### config.mk
export PLATFORM = asap7
export DESIGN_NAME = guineveer_halt_ctrl
export DESIGN_NICKNAME = d
export VERILOG_FILES = /design/src/rtl/guineveer_halt_ctrl_pkg.sv /design/src/rtl/guineveer_halt_ctrl.sv
export SDC_FILE = /design/constraint.sdc
export NUM_CORES = 1
export LEC_CHECK = 0
export BUFFER_PORTS_ARGS = -buffer_cell BUFx2_ASAP7_75t_R
export CORE_ASPECT_RATIO = 1.75
export CORE_MARGIN = 2
export CORE_UTILIZATION = 59
export CORNER = WC
export CTS_CLUSTER_DIAMETER = 30
export CTS_CLUSTER_SIZE = 25
export DETAILED_ROUTE_END_ITERATION = 16
export PLACE_DENSITY = 0.83
export SLEW_MARGIN = 20
export SYNTH_ARGS = -nofsm -noshare
export SYNTH_HDL_FRONTEND = slang
export SYNTH_SLANG_ARGS = --single-unit
### constraint.sdc
# times in ps, capacitances in fF
create_clock -name clk_i -period 600 [get_ports clk_i]
set_input_delay 30 -clock clk_i [delete_from_list [all_inputs] [get_ports clk_i]]
set_output_delay 30 -clock clk_i [all_outputs]
set_load 1 [all_outputs]
### src/rtl/guineveer_halt_ctrl_pkg.sv
// ----------------------------------------------------------------------------
// guineveer_halt_ctrl_pkg
// Shared types for the VeeR EL2 halt/run/NMI command sequencer:
//   - op_e     : command op codes carried on cmd_op_i
//   - status_e : response codes returned on rsp_status_o
//   - state_e  : sequencer FSM states
//   - STATUS_W : width of the status field
//   - max3     : helper used to size the shared down-counter
// ----------------------------------------------------------------------------
package guineveer_halt_ctrl_pkg;

    localparam int STATUS_W = 2;

    typedef enum logic [1:0] {
        OP_HALT = 2'd0,
        OP_RUN  = 2'd1,
        OP_NMI  = 2'd2,
        OP_RSVD = 2'd3
    } op_e;

    typedef enum logic [STATUS_W-1:0] {
        ST_OK      = 2'd0,
        ST_TIMEOUT = 2'd1,
        ST_ILLEGAL = 2'd2
    } status_e;

    typedef enum logic [2:0] {
        IDLE      = 3'd0,
        HALT_WAIT = 3'd1,
        RUN_WAIT  = 3'd2,
        NMI_HI    = 3'd3,
        NMI_LO    = 3'd4,
        RESP      = 3'd5
    } state_e;

    function automatic int max3(input int a, input int b, input int c);
        int m;
        m = a;
        if (b > m) m = b;
        if (c > m) m = c;
        return m;
    endfunction

endpackage

### src/rtl/guineveer_halt_ctrl.sv
// ----------------------------------------------------------------------------
// guineveer_halt_ctrl
// Command-driven sequencer for the VeeR EL2 halt/run handshake and NMI pulse.
// One command is accepted at a time; each command ends with a single-cycle
// status strobe. Every wait on the core is bounded by ACK_TIMEOUT, and the
// NMI pulse is shaped to NMI_HOLD cycles high followed by NMI_GAP cycles low.
//
// Ports:
//   clk_i, rst_i            clock, synchronous active-high reset
//   cmd_valid_i/cmd_ready_o command handshake, cmd_op_i selects HALT/RUN/NMI
//   rsp_valid_o/rsp_status_o one-cycle status strobe (OK/TIMEOUT/ILLEGAL)
//   cpu_halt_req_o/cpu_halt_ack_i, cpu_run_req_o/cpu_run_ack_i core handshakes
//   cpu_halt_status_i       core halted status; core_halted_o is it registered
//   nmi_int_o               NMI pin to the core
// All outputs are registered.
// ----------------------------------------------------------------------------
module guineveer_halt_ctrl
    import guineveer_halt_ctrl_pkg::*;
#(
    parameter int ACK_TIMEOUT = 1024,
    parameter int NMI_HOLD    = 2,
    parameter int NMI_GAP     = 2
) (
    input  logic                clk_i,
    input  logic                rst_i,
    input  logic                cmd_valid_i,
    output logic                cmd_ready_o,
    input  logic [1:0]          cmd_op_i,
    output logic                rsp_valid_o,
    output logic [STATUS_W-1:0] rsp_status_o,
    output logic                cpu_halt_req_o,
    input  logic                cpu_halt_ack_i,
    input  logic                cpu_halt_status_i,
    output logic                cpu_run_req_o,
    input  logic                cpu_run_ack_i,
    output logic                nmi_int_o,
    output logic                core_halted_o
);

    // One down-counter serves the ack timeout and both NMI phases, so it is
    // sized for the largest reload value.
    localparam int CNT_MAX = max3(ACK_TIMEOUT, NMI_HOLD, NMI_GAP);
    localparam int CNT_W   = $clog2(CNT_MAX + 1);

    localparam logic [CNT_W-1:0] LOAD_ACK  = CNT_W'(ACK_TIMEOUT);
    localparam logic [CNT_W-1:0] LOAD_HOLD = CNT_W'(NMI_HOLD);
    localparam logic [CNT_W-1:0] LOAD_GAP  = CNT_W'(NMI_GAP);

    state_e           state;
    logic [CNT_W-1:0] cnt;
    logic             cnt_last;
    logic [CNT_W-1:0] cnt_dec;

    // The counter holds the number of cycles left in the current phase;
    // the phase ends on the edge where it reads 1. Zero is treated the same
    // way so a corrupted value can never stall the FSM.
    assign cnt_last = (cnt <= CNT_W'(1));
    // Saturating decrement: never wraps below zero.
    assign cnt_dec  = (cnt == '0) ? '0 : cnt - CNT_W'(1);

    always_ff @(posedge clk_i) begin
        if (rst_i) begin
            state          <= IDLE;
            cnt            <= '0;
            cmd_ready_o    <= 1'b0;
            rsp_valid_o    <= 1'b0;
            rsp_status_o   <= ST_OK;
            cpu_halt_req_o <= 1'b0;
            cpu_run_req_o  <= 1'b0;
            nmi_int_o      <= 1'b0;
            core_halted_o  <= 1'b0;
        end else begin
            core_halted_o <= cpu_halt_status_i;
            rsp_valid_o   <= 1'b0;

            case (state)
                IDLE: begin
                    cmd_ready_o <= 1'b1;
                    if (cmd_valid_i && cmd_ready_o) begin
                        cmd_ready_o <= 1'b0;
                        case (op_e'(cmd_op_i))
                            OP_HALT: begin
                                if (cpu_halt_status_i) begin
                                    // Already halted: answer without touching the core.
                                    state        <= RESP;
                                    rsp_valid_o  <= 1'b1;
                                    rsp_status_o <= ST_OK;
                                end else begin
                                    state          <= HALT_WAIT;
                                    cpu_halt_req_o <= 1'b1;
                                    cnt            <= LOAD_ACK;
                                end
                            end
                            OP_RUN: begin
                                if (!cpu_halt_status_i) begin
                                    // Already running: answer without touching the core.
                                    state        <= RESP;
                                    rsp_valid_o  <= 1'b1;
                                    rsp_status_o <= ST_OK;
                                end else begin
                                    state         <= RUN_WAIT;
                                    cpu_run_req_o <= 1'b1;
                                    cnt           <= LOAD_ACK;
                                end
                            end
                            OP_NMI: begin
                                state     <= NMI_HI;
                                nmi_int_o <= 1'b1;
                                cnt       <= LOAD_HOLD;
                            end
                            default: begin
                                state        <= RESP;
                                rsp_valid_o  <= 1'b1;
                                rsp_status_o <= ST_ILLEGAL;
                            end
                        endcase
                    end
                end

                HALT_WAIT: begin
                    // Ack is checked first so it wins over a same-cycle timeout.
                    if (cpu_halt_ack_i) begin
                        state          <= RESP;
                        cpu_halt_req_o <= 1'b0;
                        rsp_valid_o    <= 1'b1;
                        rsp_status_o   <= ST_OK;
                    end else if (cnt_last) begin
                        state          <= RESP;
                        cpu_halt_req_o <= 1'b0;
                        rsp_valid_o    <= 1'b1;
                        rsp_status_o   <= ST_TIMEOUT;
                    end else begin
                        cnt <= cnt_dec;
                    end
                end

                RUN_WAIT: begin
                    if (cpu_run_ack_i) begin
                        state         <= RESP;
                        cpu_run_req_o <= 1'b0;
                        rsp_valid_o   <= 1'b1;
                        rsp_status_o  <= ST_OK;
                    end else if (cnt_last) begin
                        state         <= RESP;
                        cpu_run_req_o <= 1'b0;
                        rsp_valid_o   <= 1'b1;
                        rsp_status_o  <= ST_TIMEOUT;
                    end else begin
                        cnt <= cnt_dec;
                    end
                end

                NMI_HI: begin
                    if (cnt_last) begin
                        state     <= NMI_LO;
                        nmi_int_o <= 1'b0;
                        cnt       <= LOAD_GAP;
                    end else begin
                        cnt <= cnt_dec;
                    end
                end

                NMI_LO: begin
                    // The low gap is part of the command, so the core always
                    // sees the minimum low time before another NMI can start.
                    if (cnt_last) begin
                        state        <= RESP;
                        rsp_valid_o  <= 1'b1;
                        rsp_status_o <= ST_OK;
                    end else begin
                        cnt <= cnt_dec;
                    end
                end

                RESP: begin
                    state       <= IDLE;
                    cmd_ready_o <= 1'b1;
                end

                default: begin
                    state          <= IDLE;
                    cmd_ready_o    <= 1'b0;
                    cpu_halt_req_o <= 1'b0;
                    cpu_run_req_o  <= 1'b0;
                    nmi_int_o      <= 1'b0;
                end
            endcase
        end
    end

endmodule

==> results of run 1 <==
[critical path: stages (launching register included)]
cell                  delay [ps]
DFFHQNx1_ASAP7_75t_R         156
NAND2x1_ASAP7_75t_R           61
NOR2x1_ASAP7_75t_R            46
NAND2x1_ASAP7_75t_R           47
AND4x1_ASAP7_75t_R           113
AND3x1_ASAP7_75t_R            61
OA21x2_ASAP7_75t_R            32
[worst max path at each step]
stage | end | cells past startpoint
floorplan | rsp_status_o[1] | 8
global placement | cnt[9] | 6
detailed placement | cnt[9] | 6
CTS | cnt[9] | 6
global route | cnt[9] | 6
finish | cnt[9] | 6
[final cells by class]
type / instances / share of cell area
clock buffers: 4 / 0.01320
inverters: 23 / 0.03961
flip-flops and latches: 22 / 0.2526
repair buffers: 19 / 0.05453
multi-input cells: 139 / 0.5712
well taps: 60 / 0.06889
[power by group]
group | internal, mW | total [mW] | switching [mW] | leakage (nW)
Clock | 0.00640 | 0.0172 | 0.0108 | 4.71
Combinational | 0.0911 | 0.187 | 0.0959 | 231
Sequential | 0.0559 | 0.0711 | 0.0152 | 58.4
Total | 0.153 | 0.276 | 0.122 | 295
[per-layer routing]
metal	wire, um	vias up	GRT usage
M4	25	26	0.01092
M6	0	0	0
M7	0	-	0
M3	274	94	0.1319
M1	-	706	-
M5	24	0	0.01917
M2	133	924	0.08198
[registers in the layout, indices dropped and copies added, names as in the netlist]
register and count:
cpu_run_req_o 1, state 3, core_halted_o 1, rsp_status_o 2
cnt 11, cpu_halt_req_o 1, rsp_valid_o 1, nmi_int_o 1
cmd_ready_o 1
[cell families after synthesis]
group           synth area share
flops                     0.2778
buf+inv                  0.09407
compound gates            0.2961
xor+xnor                 0.02778
simple gates              0.3043
[stage by stage]
step / setup slack [ps] / utilization / total power [mW]
after floorplan: 146.0 / - / 0.2481
after detailed placement: 80.11 / 0.6624 / 0.2579
after global placement: 93.04 / 0.6624 / 0.2550
after global routing: 50.52 / 0.6752 / 0.2858
after CTS: 70.40 / 0.6752 / 0.2746
final: 65.88 / 0.6752 / 0.2756
[placed cells by master (no fill, tap or decap), types with 2 or more instances in the layout]
cell | netlist | routed
OA21x2_ASAP7_75t_R | 17 | 17
DFFHQNx1_ASAP7_75t_R | 22 | 22
OAI21x1_ASAP7_75t_R | 4 | 4
OR2x2_ASAP7_75t_R | 3 | 3
AND2x2_ASAP7_75t_R | 11 | 11
NAND2x1_ASAP7_75t_R | 16 | 16
XOR2x2_ASAP7_75t_R | 2 | 2
OR4x1_ASAP7_75t_R | 2 | 2
INVx1_ASAP7_75t_R | 23 | 23
OR3x1_ASAP7_75t_R | 8 | 8
XNOR2x2_ASAP7_75t_R | 2 | 2
AOI211x1_ASAP7_75t_R | 3 | 3
AND3x1_ASAP7_75t_R | 15 | 15
OA211x2_ASAP7_75t_R | 6 | 6
AO21x1_ASAP7_75t_R | 14 | 14
AO32x1_ASAP7_75t_R | 2 | 2
AOI21x1_ASAP7_75t_R | 11 | 11
AND4x1_ASAP7_75t_R | 6 | 6
NOR2x1_ASAP7_75t_R | 7 | 7
BUFx2_ASAP7_75t_R | 4 | 22
AND4x2_ASAP7_75t_R | 2 | 2
==> flow_metrics.py, run 1 <==
metrics = {
    "outcome": {
        "status": "complete, no violations",
    },
    "clock_network": {
        "clock_sink_count": 22,
        "cts-buffers-inserted": 3,
        "root_buffer": "BUFx2_ASAP7_75t_R",
        "cts_tree": "done",
        "cts_setup_buffers": 0,
        "clock_latency_ps": 73,
        "post_cts_hold_buffer_count": 2,
        "clkSlewWorstSetupHoldPaths_ps": 63,
        "postCtsResizedCells": 0,
        "maximum_level_of_the_cts_h_tree": 1,
        "clock_path_buffers": 2,
    },
    "place": {
        "port_buffers": 15,
        "placed_cells_incl_taps": 261,
        "place_area_um2": 24.92,
        "dp_hpwl_um": 373.9,
        "gp_routability_congestion": 0.5471,
    },
    "routing": {
        "final_antenna_net_count": 0,
        "detail_route.wirelength_um": 459,
        "detail_route.first_pass.iterations": 4,
        "post-route-drc-count": 0,
        "route.vias.total": 1750,
        "routed_wire_per_std_cell_um": 1.719,
        "drt_first_iter_violations": 57,
        "detail_route.vias_per_cell": 6.554,
    },
    "power": {
        "vdd.ir_drop.worst_mv": 4.576,
        "powerDensity_mw_per_mm2": 10850,
        "power.leakage_nw": 294.6,
    },
    "timing": {
        "final.min_clock_period_ps": 534.1,
        "setup_viol_count_final": 0,
        "drv_slew": 0,
        "finClkSkew_ps": 8.172,
        "slew-limit-headroom": 0.4391,
        "finalHoldWorstSlack_ps": 9.359,
        "period_share": 0.8902,
        "maxClockFrequency_mhz": 1872,
        "unrepaired_setup_endpoints_after_global_routing": "no",
        "max_slew.worst_pin.slew_ps": 179.5,
        "hold_violations": 0,
        "post_route_setup_tns_ps": 0,
    },
    "yosys": {
        "synth_top_cells_by_count": "INVx1_ASAP7_75t_R (23), DFFHQNx1_ASAP7_75t_R (22), OA21x2_ASAP7_75t_R (17), NAND2x1_ASAP7_75t_R (16), AND3x1_ASAP7_75t_R (15)",
        "yosysWarnings": 1,
        "synth_top_cell_area_share": 0.2778,
        "synth.ff_latch_count": 22,
        "yosys-top-cells-area": "DFFHQNx1_ASAP7_75t_R (28%), OA21x2_ASAP7_75t_R (7.5%), NAND2x1_ASAP7_75t_R (6.1%), AND3x1_ASAP7_75t_R (5.7%), AOI21x1_ASAP7_75t_R (5.6%)",
        "synthDistinctLibCells": 32,
        "syn_inst": 195,
        "ys.flop_type": "DFFHQNx1_ASAP7_75t_R",
        "synth_sequential_area_ratio": 0.2778,
        "ys_async_sr_fraction": 0,
        "syn_area_um2": 23.10,
        "post_syn_nets": 203,
        "synth.most_common_cell": "INVx1_ASAP7_75t_R",
        "avgSynthCellArea_um2": 0.1184,
        "yosysTopAreaCell": "DFFHQNx1_ASAP7_75t_R",
    },
    "job": {
        "max_cap_viol_count": 0,
    },
    "min_path": {
        "hp-class": "in -> reg",
        "capture_endpoint_of_the_worst_hold_path": "nmi_int_o",
        "min_delay_path_depth": 3,
        "min_from": "rst_i",
    },
    "worst_setup_path": {
        "setup.worst_path.end_class": "flip-flop",
        "reg2reg_setup_slack_ps": 66,
        "reg2regPathDepth": 6,
        "worst-setup-path-type": "reg -> reg",
        "crit-reg2reg-launch": "state[0]",
        "cp_data_required_time_ps": 655,
        "setup.worst_path.start_class": "flip-flop",
        "timing.rr.end": "cnt[9]",
        "timing.critical_path.fanout_max": 14,
        "startpoint": "state[0]",
        "cp_data_arrival_time_ps": 589,
    },
    "global_route": {
        "first_pass_grt_wire_length_um": 737,
        "grt_start_max_net_pins": 15,
        "grt-ovfl-total": 0,
        "via_count_of_the_first_global_routing_pass": 1694,
        "grt_use_total": 0.05157,
    },
    "layout": {
        "drive_gt1_frac": 0.3430,
        "design_area_um2": 25.40,
        "antenna_diode_count": 0,
        "n_fill_cell": 203,
        "area_growth_pct": 9.974,
        "total_area_of_multi_input_combinational_cells_um2": 14.51,
        "nNetsFinal": 216,
        "layout.cells.non_filler": 267,
        "ff_latch_area_um2": 6.415,
    },
    "die": {
        "dieWidth_um": 8.729,
        "chipHeight_um": 12.28,
        "fp-row-count": 30,
        "fp.coreArea_um2": 37.62,
        "die_area_um2": 107.2,
        "io_pins": 16,
        "initial_core_util": 0.6140,
    },
}
No activity file was read; power rests on OpenSTA's default activity.
==> inputs of run 2 (changes only) <==
ABC_AREA = 1   (was unset)
CORE_UTILIZATION = 60   (was 59)
REMOVE_ABC_BUFFERS = 1   (was unset)
==> run 2 against run 1 <==
Net effect:
- die area increased by 9.0%
- cell count increased by 14%
- first-iteration DRC count decreased by 40%
- fmax increased by 4.7%
- largest cell class unchanged
==> flow_metrics.py, run 2 <==
metrics = {
    "clock_network": {
        "post_cts_hold_buffer_count": 1,
        "cts_tree": "done",
        "clock_sink_count": 22,
        "postCtsResizedCells": 0,
        "root_buffer": "BUFx2_ASAP7_75t_R",
        "clock_path_buffers": 2,
        "cts_setup_buffers": 0,
        "clkSlewWorstSetupHoldPaths_ps": 66,
        "clock_latency_ps": 74,
        "cts-buffers-inserted": 3,
        "maximum_level_of_the_cts_h_tree": 1,
    },
    "routing": {
        "routed_wire_per_std_cell_um": 1.586,
        "detail_route.wirelength_um": 482,
        "post-route-drc-count": 0,
        "route.vias.total": 1794,
        "detail_route.first_pass.iterations": 4,
        "detail_route.vias_per_cell": 5.901,
        "final_antenna_net_count": 0,
        "drt_first_iter_violations": 34,
    },
    "worst_setup_path": {
        "crit-reg2reg-launch": "state[1]",
        "timing.critical_path.mode_cell": "OAI21x1_ASAP7_75t_R",
        "worst-setup-path-type": "reg -> reg",
        "crit_path_end": "cnt[7]",
        "cp_data_arrival_time_ps": 580,
        "slowest_stage_cell_crit_path": "DFFHQNx1_ASAP7_75t_R",
        "setup.worst_path.end_class": "flip-flop",
        "worst_path_dominant_cell_family": "compound AO/OA/AOI/OAI gates",
        "timing.rr.end": "cnt[7]",
        "reg2reg_setup_slack_ps": 90,
        "timing.critical_path.fanout_max": 9,
        "setup.worst_path.start_class": "flip-flop",
        "reg2regPathDepth": 8,
        "worst_path_depth": 8,
        "cp_cell_sequence": "INVx3 -> NOR2x2 -> NAND2x2 -> OAI21x1 -> OAI21x1 -> NOR3x1 -> NAND2x1 -> AOI21x1",
        "max_stage_delay_ps": 138,
        "cp_data_required_time_ps": 670,
        "startpoint": "state[1]",
        "cp_num_buf_inv": 1,
    },
    "place": {
        "dp_hpwl_um": 412,
        "gp_routability_congestion": 0.5749,
        "port_buffers": 15,
        "placed_cells_incl_taps": 299,
    },
    "timing": {
        "finalHoldWorstSlack_ps": 13.88,
        "drv_slew": 0,
        "max_slew.worst_pin.slew_ps": 191.1,
        "post_route_setup_tns_ps": 0,
        "setup_viol_count_final": 0,
        "finClkSkew_ps": 9.236,
        "hold_violations": 0,
        "final.min_clock_period_ps": 510.2,
        "slew-limit-headroom": 0.4028,
        "maxClockFrequency_mhz": 1960,
        "period_share": 0.8503,
        "unrepaired_setup_endpoints_after_global_routing": "no",
    },
    "die": {
        "chipHeight_um": 12.88,
        "initial_core_util": 0.6297,
        "fp.coreArea_um2": 42.92,
        "fp-row-count": 32,
        "dieWidth_um": 9.073,
        "io_pins": 16,
        "die_area_um2": 116.8,
    },
    "layout": {
        "top_register": "cnt",
        "largest_register_ffs": 11,
        "layout_commonest_cell": "INVx1_ASAP7_75t_R",
        "nNetsFinal": 249,
        "antenna_diode_count": 0,
        "biggestRegsByFlops": "cnt x11, state x3, rsp_status_o x2",
        "area_growth_pct": 8.146,
        "most_used_cells_in_the_layout_excluding_fill_and_tap_cells": "INVx1_ASAP7_75t_R (34), NAND2x1_ASAP7_75t_R (33), AOI21x1_ASAP7_75t_R (25)",
        "layout.cells.non_filler": 304,
        "drive_gt1_frac": 0.2000,
        "postLayoutCoreUtil": 0.6810,
    },
    "yosys": {
        "yosysTopAreaCell": "DFFHQNx1_ASAP7_75t_R",
        "synth.ff_latch_count": 22,
        "synth_top_cells_by_count": "INVx1_ASAP7_75t_R (34), NAND2x1_ASAP7_75t_R (33), AOI21x1_ASAP7_75t_R (25), NOR2x1_ASAP7_75t_R (24), DFFHQNx1_ASAP7_75t_R (22)",
        "synth_sequential_area_ratio": 0.2373,
        "yosysWarnings": 1,
        "ys.flop_type": "DFFHQNx1_ASAP7_75t_R",
        "yosys-top-cells-area": "DFFHQNx1_ASAP7_75t_R (24%), AOI21x1_ASAP7_75t_R (11%), NAND2x1_ASAP7_75t_R (11%), NOR2x1_ASAP7_75t_R (7.8%), OAI21x1_ASAP7_75t_R (6.9%)",
        "synth_top_cell_area_share": 0.2373,
        "syn_inst": 230,
        "synthDistinctLibCells": 30,
        "syn_area_um2": 27.03,
        "ys_async_sr_fraction": 0,
        "synth.most_common_cell": "INVx1_ASAP7_75t_R",
        "avgSynthCellArea_um2": 0.1175,
    },
    "global_route": {
        "grt_start_max_net_pins": 19,
        "grt_use_total": 0.05241,
        "grt-ovfl-total": 0,
        "first_pass_grt_wire_length_um": 791,
        "via_count_of_the_first_global_routing_pass": 1763,
    },
    "min_path": {
        "hp-class": "in -> reg",
        "min_from": "cpu_halt_status_i",
    },
    "job": {
        "max_cap_viol_count": 0,
    },
    "outcome": {
        "status": "complete, no violations",
    },
}
==> run 2: cell count changes in the layout (fill, tap and decap cells not counted), sizes merged, moves of 8 or more <==
cell	delta
AOI21	+14
NOR2	+22
OA21	-15
AND3	-8
INV	+16
AND4	-8
OAI21	+12
NOR3	+11
NAND2	+19
==> run 2: worst reg2reg max path: cells and delay by family (launching register included) <==
kind                   cells  stage delay (ps)
and+or+nand+nor            4              153
buffers and inverters      1               39
AOI/OAI and AO/OA          3              175
DFF                        1              138
==> run 2: how the worst min path moves through the flow <==
stage                          to  cells after the start
finish              core_halted_o                      4
detailed placement  core_halted_o                      3
CTS                 core_halted_o                      4
global placement    core_halted_o                      3
global route        core_halted_o                      4
floorplan                  cnt[0]                      1
==> run 2: kinds of logic after synthesis <==
| kind of cell | Yosys count | share of synthesized area |
|---|---|---|
| xor gates and xnor gates | 7 | 0.04207 |
| AOI/OAI and AO/OA | 58 | 0.2427 |
| DFF | 22 | 0.2373 |
| and+or+nand+nor | 95 | 0.3711 |
| buffers and inverters | 48 | 0.1068 |
==> run 2: routing by layer <==
metal  routed length (um)  GRT usage  part of all wire  vias to the layer above
M1                      -          -                 -                      746
M2                    150    0.08527              0.31                      973
M3                    297     0.1336              0.62                       55
M4                     19    0.01367             0.039                       20
M5                     14    0.01380             0.029                        0
M6                      0          0                 0                        0
M7                      0          0                 0                        -
==> run 2: cell type report <==
type | instances | area (um2)
Clock inverter | 1 | 0.07290
Multi-Input combinational cell | 160 | 17.73
Clock buffer | 3 | 0.2187
Timing Repair Buffer | 16 | 1.166
Inverter | 38 | 1.764
Tap cell | 64 | 1.866
Sequential cell | 22 | 6.415
Fill cell | 243 | 13.69
==> run 2: stage by stage <==
stage / worst slack, ps / cell area [um2]
floorplan: 140.1 / 25.91
global placement: 116.5 / 28.87
detailed placement: 108.5 / 28.87
CTS: 93.98 / 29.23
global route: 72.76 / 29.23
finish: 89.83 / 29.23
Power of run 2 is left out: the tool's default activity adds up to more than one toggle a clock period on the data nets, which glitch-free logic cannot reach.
==> inputs of run 3 (changes only) <==
CTS_BUF_LIST = BUFx4_ASAP7_75t_R BUFx8_ASAP7_75t_R BUFx16f_ASAP7_75t_R   (was unset)
==> run 3 against run 2 <==
Net effect:
- flip-flop and latch count unchanged
- register-to-register slack better by 5 ps
- worst setup slack better by 5.1 ps
- clock-buffer cell count did not move
- non-clock buffer count did not move
- wire length rose by 0.21%
- first-iteration DRC count is the same
- die area unchanged
- critical path type unchanged
- via count unchanged
- clock skew decreased by 3.8 ps
==> flow_metrics.py, run 3 (synthesized netlist as in run 2, its figures left out) <==
metrics = {
    "outcome": {
        "status": "complete, no violations",
    },
    "min_path": {
        "min_delay_path_depth": 4,
        "min_from": "cpu_halt_status_i",
        "capture_endpoint_of_the_worst_hold_path": "core_halted_o",
        "hp-class": "in -> reg",
    },
    "worst_setup_path": {
        "reg2reg_setup_slack_ps": 95,
        "crit-reg2reg-launch": "state[1]",
        "timing.critical_path.mode_cell": "OAI21x1_ASAP7_75t_R",
        "setup.worst_path.start_class": "flip-flop",
        "reg2regPathDepth": 8,
        "timing.rr.end": "cnt[7]",
        "setup.worst_path.end_class": "flip-flop",
        "cp_data_arrival_time_ps": 574,
        "cp_data_required_time_ps": 669,
        "timing.critical_path.fanout_max": 9,
        "cp_cell_sequence": "INVx3 -> NOR2x2 -> NAND2x2 -> OAI21x1 -> OAI21x1 -> NOR3x1 -> NAND2x1 -> AOI21x1",
        "worst-setup-path-type": "reg -> reg",
        "max_stage_delay_ps": 131,
        "slowest_stage_cell_crit_path": "DFFHQNx1_ASAP7_75t_R",
    },
    "routing": {
        "route.vias.total": 1794,
        "post-route-drc-count": 0,
        "detail_route.first_pass.iterations": 4,
        "drt_first_iter_violations": 34,
        "detail_route.wirelength_um": 483,
        "routed_wire_per_std_cell_um": 1.589,
        "final_antenna_net_count": 0,
        "detail_route.vias_per_cell": 5.901,
    },
    "layout": {
        "nNetsFinal": 249,
        "layout_commonest_cell": "INVx1_ASAP7_75t_R",
        "n_fill_cell": 242,
        "most_used_cells_in_the_layout_excluding_fill_and_tap_cells": "INVx1_ASAP7_75t_R (34), NAND2x1_ASAP7_75t_R (33), AOI21x1_ASAP7_75t_R (25)",
        "antenna_diode_count": 0,
        "drive_gt1_frac": 0.2000,
        "area_growth_pct": 8.470,
        "biggestRegsByFlops": "cnt x11, state x3, rsp_status_o x2",
        "top_register": "cnt",
        "largest_register_ffs": 11,
    },
    "clock_network": {
        "postCtsResizedCells": 0,
        "clock_path_buffers": 2,
        "clkSlewWorstSetupHoldPaths_ps": 40,
        "cts_tree": "done",
        "clock_sink_count": 22,
        "root_buffer": "BUFx4_ASAP7_75t_R",
        "maximum_level_of_the_cts_h_tree": 1,
        "cts-buffers-inserted": 3,
        "clock_latency_ps": 77,
    },
    "timing": {
        "slew-limit-headroom": 0.4058,
        "period_share": 0.8418,
        "setup_viol_count_final": 0,
        "maxClockFrequency_mhz": 1980,
        "unrepaired_setup_endpoints_after_global_routing": "no",
        "final.min_clock_period_ps": 505.1,
        "hold_violations": 0,
        "drv_slew": 0,
        "post_route_setup_tns_ps": 0,
        "max_slew.worst_pin.slew_ps": 190.1,
        "finClkSkew_ps": 5.424,
    },
    "global_route": {
        "grt_start_max_net_pins": 19,
        "grt.m3_usage": 0.1341,
        "via_count_of_the_first_global_routing_pass": 1773,
        "m4_usage": 0.01367,
        "grt.m2_usage": 0.08527,
        "grt-ovfl-total": 0,
        "layer_carrying_the_most_global_route_usage": "M3",
        "first_pass_grt_wire_length_um": 793,
        "grt_use_total": 0.05253,
    },
    "die": {
        "fp.coreArea_um2": 42.92,
        "chipHeight_um": 12.88,
        "io_pins": 16,
        "dieWidth_um": 9.073,
        "initial_core_util": 0.6297,
        "fp-row-count": 32,
        "die_area_um2": 116.8,
    },
    "place": {
        "dp_hpwl_um": 412,
        "gp_routability_congestion": 0.5749,
        "port_buffers": 15,
    },
    "job": {
        "max_cap_viol_count": 0,
    },
}
run 3: cell types whose count changed in the layout (fill, tap and decap cells not counted):
cell	previous run	this run
BUFx2_ASAP7_75t_R	19	16
BUFx4_ASAP7_75t_R	0	3
run 3: repair_timing:
action                    4_1_cts  5_1_grt
hold buffers                    1        0
hold endpoints to repair        1        0
setup buffers                   0        0
run 3: per-stage QoR:
step                      worst slack, ps  instances  utilization  instance area (um2)  hold WS (ps)
final                               94.90        304       0.6831                29.32         16.60
after global routing                76.92        304       0.6831                29.32         20.45
after CTS                           98.01        304       0.6831                29.32         16.51
after detailed placement            108.5        299       0.6726                28.87         77.57
after global placement              116.5        299       0.6726                28.87         75.65
after floorplan                     140.1        220            -                25.91         21.32
run 3: worst max path at each step:
stage	from	depth (start not counted)	endpoint
floorplan	state[1]	8	cnt[7]
global placement	state[1]	7	cnt[2]
detailed placement	state[1]	8	cnt[7]
CTS	state[1]	8	cnt[7]
global route	state[1]	8	cnt[7]
finish	state[1]	8	cnt[7]
run 3: metal layers:
layer  routed length (um)  up-vias  part of all wire
M7                      0        -                 0
M3                    298       50              0.62
M2                    150      979              0.31
M1                      -      746                 -
M5                     14        0             0.029
M4                     19       19             0.039
M6                      0        0                 0
run 3: layout make-up:
class / count / area, um2 / share of cell area
Clock inverter: 1 / 0.07290 / 0.002486
Inverter: 38 / 1.764 / 0.06017
Timing Repair Buffer: 16 / 1.166 / 0.03978
Tap cell: 64 / 1.866 / 0.06365
Multi-Input combinational cell: 160 / 17.73 / 0.6047
Clock buffer: 3 / 0.3062 / 0.01044
Sequential cell: 22 / 6.415 / 0.2188
run 3: worst max-delay path: cells and delay by family (launching register included):
family	cells	cell delay, ps
compound gates	3	174
buf+inv	1	39
flops	1	131
simple gates	4	151
Power of run 3 is left out for the same reason.
